### src/rtl/fft_bitrev_reorder.sv
// Collects one bit-reversed FFT frame and replays it in natural bin order over valid/ready.
// Define FFT_REORDER_DROP_CNT_EN to add a saturating drop_cnt output counting overflow pulses.
module fft_bitrev_reorder #(
  parameter int NFFT = 64,
  parameter int DW   = 16,
  localparam int AW  = $clog2(NFFT)
) (
  input  logic          clk,
  input  logic          rst,
  input  logic          in_valid,
  input  logic          in_first,
  input  logic [DW-1:0] in_re,
  input  logic [DW-1:0] in_im,
  output logic          out_valid,
  input  logic          out_ready,
  output logic [DW-1:0] out_re,
  output logic [DW-1:0] out_im,
  output logic [AW-1:0] out_index,
  output logic          out_last,
  output logic          busy,
  output logic          overflow
`ifdef FFT_REORDER_DROP_CNT_EN
  ,
  output logic [15:0]   drop_cnt
`endif
);

  typedef enum logic [1:0] {IDLE, FILL, DRAIN} state_e;

  localparam logic [AW:0]   WR_ONE  = 1;
  localparam logic [AW:0]   WR_FULL = NFFT;
  localparam logic [AW-1:0] RD_ONE  = 1;
  localparam logic [AW-1:0] RD_LAST = NFFT - 1;

  state_e          state_q, state_d;
  logic [AW:0]     wr_cnt_q, wr_cnt_d;
  logic [AW-1:0]   rd_cnt_q, rd_cnt_d;
  logic            out_valid_q, out_valid_d;
  logic [DW-1:0]   out_re_q, out_re_d;
  logic [DW-1:0]   out_im_q, out_im_d;
  logic [AW-1:0]   out_index_q, out_index_d;
  logic            out_last_q, out_last_d;
  logic [2*DW-1:0] mem_q [NFFT];
  logic            mem_we;
  logic [AW-1:0]   mem_waddr;
  logic            frame_full;

  function automatic logic [AW-1:0] bitrev(input logic [AW-1:0] a);
    logic [AW-1:0] r;
    for (int i = 0; i < AW; i++) r[i] = a[AW-1-i];
    return r;
  endfunction

  // A full write counter holds FILL for one extra cycle, so DRAIN starts one edge after the last write.
  assign frame_full = (wr_cnt_q == WR_FULL);
  assign overflow   = in_valid && ((state_q == DRAIN) || ((state_q == FILL) && frame_full));
  assign busy       = (state_q != IDLE);

  assign out_valid = out_valid_q;
  assign out_re    = out_re_q;
  assign out_im    = out_im_q;
  assign out_index = out_index_q;
  assign out_last  = out_last_q;

  always_ff @(posedge clk or negedge rst) begin
    if (!rst) begin
      state_q     <= IDLE;
      wr_cnt_q    <= '0;
      rd_cnt_q    <= '0;
      out_valid_q <= 1'b0;
      out_re_q    <= '0;
      out_im_q    <= '0;
      out_index_q <= '0;
      out_last_q  <= 1'b0;
    end else begin
      state_q     <= state_d;
      wr_cnt_q    <= wr_cnt_d;
      rd_cnt_q    <= rd_cnt_d;
      out_valid_q <= out_valid_d;
      out_re_q    <= out_re_d;
      out_im_q    <= out_im_d;
      out_index_q <= out_index_d;
      out_last_q  <= out_last_d;
    end
  end

  always_ff @(posedge clk) begin
    if (mem_we) mem_q[mem_waddr] <= {in_re, in_im};
  end

  always_comb begin
    state_d     = state_q;
    wr_cnt_d    = wr_cnt_q;
    rd_cnt_d    = rd_cnt_q;
    out_valid_d = out_valid_q;
    out_re_d    = out_re_q;
    out_im_d    = out_im_q;
    out_index_d = out_index_q;
    out_last_d  = out_last_q;
    mem_we      = 1'b0;
    mem_waddr   = '0;
    case (state_q)
      IDLE: begin
        if (in_valid && in_first) begin
          mem_we   = 1'b1;
          wr_cnt_d = WR_ONE;
          state_d  = FILL;
        end
      end
      FILL: begin
        if (frame_full) begin
          state_d  = DRAIN;
          rd_cnt_d = '0;
        end else if (in_valid) begin
          mem_we = 1'b1;
          if (in_first) begin
            wr_cnt_d = WR_ONE;
          end else begin
            mem_waddr = bitrev(wr_cnt_q[AW-1:0]);
            wr_cnt_d  = wr_cnt_q + WR_ONE;
          end
        end
      end
      DRAIN: begin
        // Once the last bin is loaded nothing more is fetched; only its handshake ends the frame.
        if (out_valid_q && out_last_q) begin
          if (out_ready) begin
            out_valid_d = 1'b0;
            out_last_d  = 1'b0;
            wr_cnt_d    = '0;
            state_d     = IDLE;
          end
        end else if (!out_valid_q || out_ready) begin
          out_valid_d          = 1'b1;
          {out_re_d, out_im_d} = mem_q[rd_cnt_q];
          out_index_d          = rd_cnt_q;
          out_last_d           = (rd_cnt_q == RD_LAST);
          rd_cnt_d             = rd_cnt_q + RD_ONE;
        end
      end
      default: state_d = IDLE;
    endcase
  end

`ifdef FFT_REORDER_DROP_CNT_EN
  logic [15:0] drop_cnt_q;

  always_ff @(posedge clk or negedge rst) begin
    if (!rst) drop_cnt_q <= '0;
    else if (overflow && (drop_cnt_q != 16'hFFFF)) drop_cnt_q <= drop_cnt_q + 16'd1;
  end

  assign drop_cnt = drop_cnt_q;
`endif

endmodule

### config.mk
export PLATFORM = asap7
export DESIGN_NAME = fft_bitrev_reorder
export DESIGN_NICKNAME = d
export VERILOG_FILES = /design/src/rtl/fft_bitrev_reorder.sv
export SDC_FILE = /design/constraint.sdc
export NUM_CORES = 2
export LEC_CHECK = 0
export BUFFER_PORTS_ARGS = -buffer_cell BUFx3_ASAP7_75t_R
export CAP_MARGIN = 25
export CORE_ASPECT_RATIO = 2
export CORE_MARGIN = 3
export CORE_UTILIZATION = 40
export CORNER = TC
export CTS_CLUSTER_SIZE = 20
export DETAILED_ROUTE_END_ITERATION = 7
export SLEW_MARGIN = 20
export SYNTH_ARGS = -nofsm -noshare
export SYNTH_HDL_FRONTEND = slang
export SYNTH_SLANG_ARGS = --single-unit
### constraint.sdc
# times in ps, capacitances in fF
create_clock -name clk -period 782 [get_ports clk]
set_input_delay 39.1 -clock clk [delete_from_list [all_inputs] [get_ports clk]]
set_output_delay 39.1 -clock clk [all_outputs]
set_load 2 [all_outputs]
Word-level counts from Yosys, hierarchy flattened
Memories as Yosys holds them, arrays and structs flattened. A register that Yosys moved wholly into a read port is not among the register bits.
Cells that the tools add are included.
Widths: inputs -> output; s select.
Storage, ports and cells
  bits in registers: 23
  RAM bits: 2048
  memories: 1
Memory list
  mem_q: depth 64, bits a word 32, read ports 1, clocked after Yosys merged registers in 1, wr ports 1, line 43  | logic [2*DW-1:0] mem_q [NFFT];
Cells by class
  add/subtract/negate cells: 2
  eq/ne operators: 13
  muxes and demuxes: 31
  bitwise operators: 1
  reduce and logical (&&, ||, !) cells: 18
Operators with widths (count)
  $mux 6: 7
  $mux 7: 6
  $pmux 7 s3: 1
  $ne 2x2->1 const B: 7
  $pmux 6 s2: 1
  $mux 1: 10
  $mux 2: 4
  $reduce_and 4->1: 2
  $add 7x1->7 const B: 1
  $eq 7x7->1 const B: 1
  $add 6x1->6 const B: 1
  $eq 6x6->1 const B: 1
  $pmux 2 s3: 1
  $reduce_and 3->1: 2
  $reduce_and 6->1: 1
  $reduce_bool 2->1: 3
  $logic_and 1x1->1: 4
  $ne 2x1->1 const B: 2
  $reduce_bool 3->1: 1
  $eq 2x1->1 const B: 1
  $eq 2x2->1 const B: 1
  $logic_not 1->1: 2
  $logic_not 2->1: 1
  $logic_or 1x1->1: 2
  2 further kinds: 2

Depth between registers and ports, before layout
  word-level depth: 5
  mapped depth: 11
  gate-level depth less buffers: 7

Least setup slack after synthesis
Ideal clock, no wire load.
  path kind: register to register
  start: reg state_q[1]
  end: mem mem_q[61][18] (netlist bit)
  library setup time: 18.0 ps
  data arrival time: 330.8 ps
  setup slack: 433.2 ps
  cell stages (with the launch flop): 10
  cells stage by stage: DFFASRHQNx1 > INVx1 > OR4x2 > BUFx6f > OR4x1 > OR2x2 > BUFx6f > BUFx12f > NAND2x1 > OA21x2
Between the ends
  longest elaborated chain between the ends: 4
  elaborated cells between the ends (all ways): 6
  classes of those cells: eq/ne (1); mux (4); reduce/logical (1)
Ends and longest elaborated chain
  from (decl): line 35  | state_e state_q, state_d;
  from (signal assigned): line 76  | state_q <= state_d;
  $eq 2x1->1 / $logic_not 2->1 (equally long branches): line 102  | case (state_q)
  $pmux 1 s2: line 102
  $mux 1: line 88  | if (mem_we) mem_q[mem_waddr] <= {in_re, in_im};
  $mux 1 (not written as such): line 88
  to (decl): line 43
Several ways; a longest one is shown, not always the timed one.

==> results by group <==
Outcome
  • Outcome: finished, violations left
  • Failing checks: max-slew violations

Global route
  • Vias in the first global route: ~85,000
  • Largest net degree at the start of global routing: 120
  • First-pass GRT wire length: 56,300 µm
  • Overflow after GRT: 0
  • Tot GR Track Use: 0.108

Clocking
  • Post-cts gate resize count: 0
  • CTS Hold Bufs: 182
  • Reg clk slew, reported paths: around 17 ps
  • Post-CTS Setup Bufs: 0
  • Clock Sinks: about 2,100
  • Clock latency at the later pin of the worst-skew pair: 128 ps
  • TritonCTS clock tree: built
  • H-tree Lvls: 3
  • Maximum root-to-sink buffer count: 3
  • Clk root buf: BUFx16f
  • CTS buffer count: 115

Drt
  • DR WL M4: 3320 µm
  • DRT M2 WL: 13,800 µm
  • Average wire per standard cell: 3.53 µm
  • Routed Antenna Nets: 0
  • Routed via count: 98,100
  • Post-Route WL: slightly above 40,000 µm
  • DR WL M3: around 22,000 µm
  • Vias per inst: 8.55
  • DRT iter0 DRCs: 2,333
  • Drc violations: 0
  • Pre-antenna DRT Iters: 5

Die
  • Core area: 3490 µm²
  • Initial core utilization: 0.403
  • Site row count: roughly 310
  • Die height: approximately 90 µm
  • Ports: 79
  • Die width: 47.9 µm
  • Die ar.: 4300 µm²

Timing
  • Max Freq: 1560 MHz
  • Hold Vio Cnt, Final: 0
  • Setup-failing EPs final: 0
  • Minimum clock period: 642 ps
  • Post-route clock period utilization: 0.821
  • Slew @ Worst Pin: 326 ps
  • Post-Route Setup TNS: 0 ps
  • Worst rel slew slack: -0.0203
  • RSZ-0062 raised after global routing: no
  • Max Slew Vio Count: 15
  • Skew final: between 20 and 30 ps

Pwr
  • IR drop worst, VDD: 2.99 mV
  • Tot Pwr: just under 9 mW
  • Cell Pwr Density: 6090 nW/µm²
  • Pleak: approximately 1400 nW

Synthesis
  • Synthesized instance count: between 10,000 and 15,000
  • Register area share after synthesis: 0.440
  • Synthesized cell area: between 1000 and 1500 µm²
  • Top cell type by total area after synthesis: DFFHQNx1
  • Post-synthesis area per instance: 0.127 µm²
  • Number of synthesized register bits: roughly 2,100
  • Top cell type's share of synthesized area: 0.425
  • Most frequent cell after synthesis: DFFHQNx1
  • Yosys cell types: 42
  • Ys async rst share: 0.0262
  • Top cells by count, synth: 2,048 x DFFHQNx1, 1,950 x AO21x1, 1,688 x NOR2x1
  • Synth top area cells: DFFHQNx1 42%, AO21x1 12%, NOR2x1 11%
  • Yosys warns: 1
  • Ys flop type: DFFHQNx1

Final layout
  • Area grow syn2layout: 2.57%
  • Final core occ: 0.413
  • Fraction of layout cells with a size suffix above 1: 0.204
  • Non-Filler Instances: 11,500
  • # nets final: 10,700
  • N_diodes: 0
  • Layout fillers: around 16,000

Place
  • Placed instance count: 11,100
  • DPL Wire Length: 25,200 µm
  • GPL Wtd Cong: approximately 0.59
  • # port buffers: roughly 80

Worst hold path
  • Hold Crit Class: input port to flop

Setup path
  • R2R setup slack: around 140 ps
  • Capturing element type of the critical path: flop
  • Critical Path Source Type: flop
  • WP data arrival: 746 ps
  • Worst EP required: 886 ps
  • Crit Path Class: flop to flop
  • Crit Path Max Fanout: 52

Job
  • Max cap viols: 0
state kept, by name (all words and copies together), names as in the netlist:
register and flops:
rd_cnt_q 6, state_q 2, out_last 1, out_index 6, wr_cnt_q 7, out_im 16, mem_q 2048, out_valid 1
out_re 16
layout make-up:
type                            instances  area, µm²  area share
Multi-Input combinational cell       6946        653       0.453
Sequential cell                      2103        618       0.429
Clock buffer                          150       53.8      0.0373
Timing Repair Buffer                  501       49.0      0.0340
Inverter                              951       42.2      0.0292
Tap cell                              773       22.5      0.0156
Tie cell                               55       2.41     0.00167
Clock inverter                          2      0.598    0.000415
routing by layer:
metal  track usage  up-vias  part of all wire
M5          0.0182       10             0.024
M2           0.222    56300              0.34
M3           0.259     5651              0.55
M4          0.0133      489             0.082
M1               -    35700                 -
M7        0.000419        -           0.00044
M6               0        2           0.00017
cell usage in the layout (no fill, tap or decap), types with 3 or more instances in the layout:
cell and count:
DFFASRHQNx1 55, BUFx12f 4, OR4x1 124, OAI21x1 22, NOR2x1 1688, OR3x1 109
BUFx6f 58, INVx1 944, BUFx3 237, AO21x1 1950, AO32x1 28, OR5x1 64
AND2x2 106, AND2x4 4, OA21x2 385, INVx2 3, BUFx16f 5, BUFx2 214
TIEHIx1 55, AO33x2 51, NAND2x1 1330, BUFx24 121, DFFHQNx1 2048, AO222x2 21
AO221x1 9, AO22x1 21, AND4x1 6, OA211x2 924, OA33x2 8, AOI21x1 8
BUFx10 12, OR2x2 16, AND3x1 61
stage by stage:
step | setup slack [ps] | hold slack [ps] | cell area [µm²]
2_1_floorplan | 433 | 17.9 | 1410
3_3_place_gp | 197 | 47.3 | 1370
3_5_place_dp | 199 | 48.9 | 1370
4_1_cts | 156 | 0.190 | 1440
5_1_grt | 140 | 24.9 | 1440
6_report | 140 | 38.3 | 1440
cells by family after synthesis:
group,after synthesis,synth area share
DFF,2103,0.440
other,1,0.0000311
AOI/OAI and AO/OA,3429,0.243
and+or+nand+nor,3517,0.222
buffers and inverters,2038,0.0956
final timing paths:
path	startpoint	end	cells past startpoint
worst min register to register	wr_cnt_q[6]	wr_cnt_q[6]	1
worst min-delay path	in_im[0]	mem_q[3][0]	5
worst max register to register	rd_cnt_q[0]	out_im[2]	9
min in group asynchronous	rst	out_im[6]	10
max in group asynchronous	rst	out_re[12]	10
worst max-delay path	rd_cnt_q[0]	out_im[2]	9
where the power goes:
group | leakage [nW] | switching [mW] | internal [mW] | total [mW]
Clock | 87.1 | 1.10 | 1.54 | 2.64
Sequential | 447 | 0.214 | 3.63 | 3.85
Combinational | 875 | 1.23 | 1.06 | 2.29
Total | 1410 | 2.54 | 6.24 | 8.78
worst max-delay path: stages (launching register included):
cell and delay (ps):
DFFASRHQNx1 110, BUFx6f 45, BUFx24 36, BUFx6f 45
BUFx24 53, OA211x2 75, OR3x1 31, AO21x1 25
AO32x1 45, AO222x2 47
Note: power is estimated with default switching activity, not from simulation.
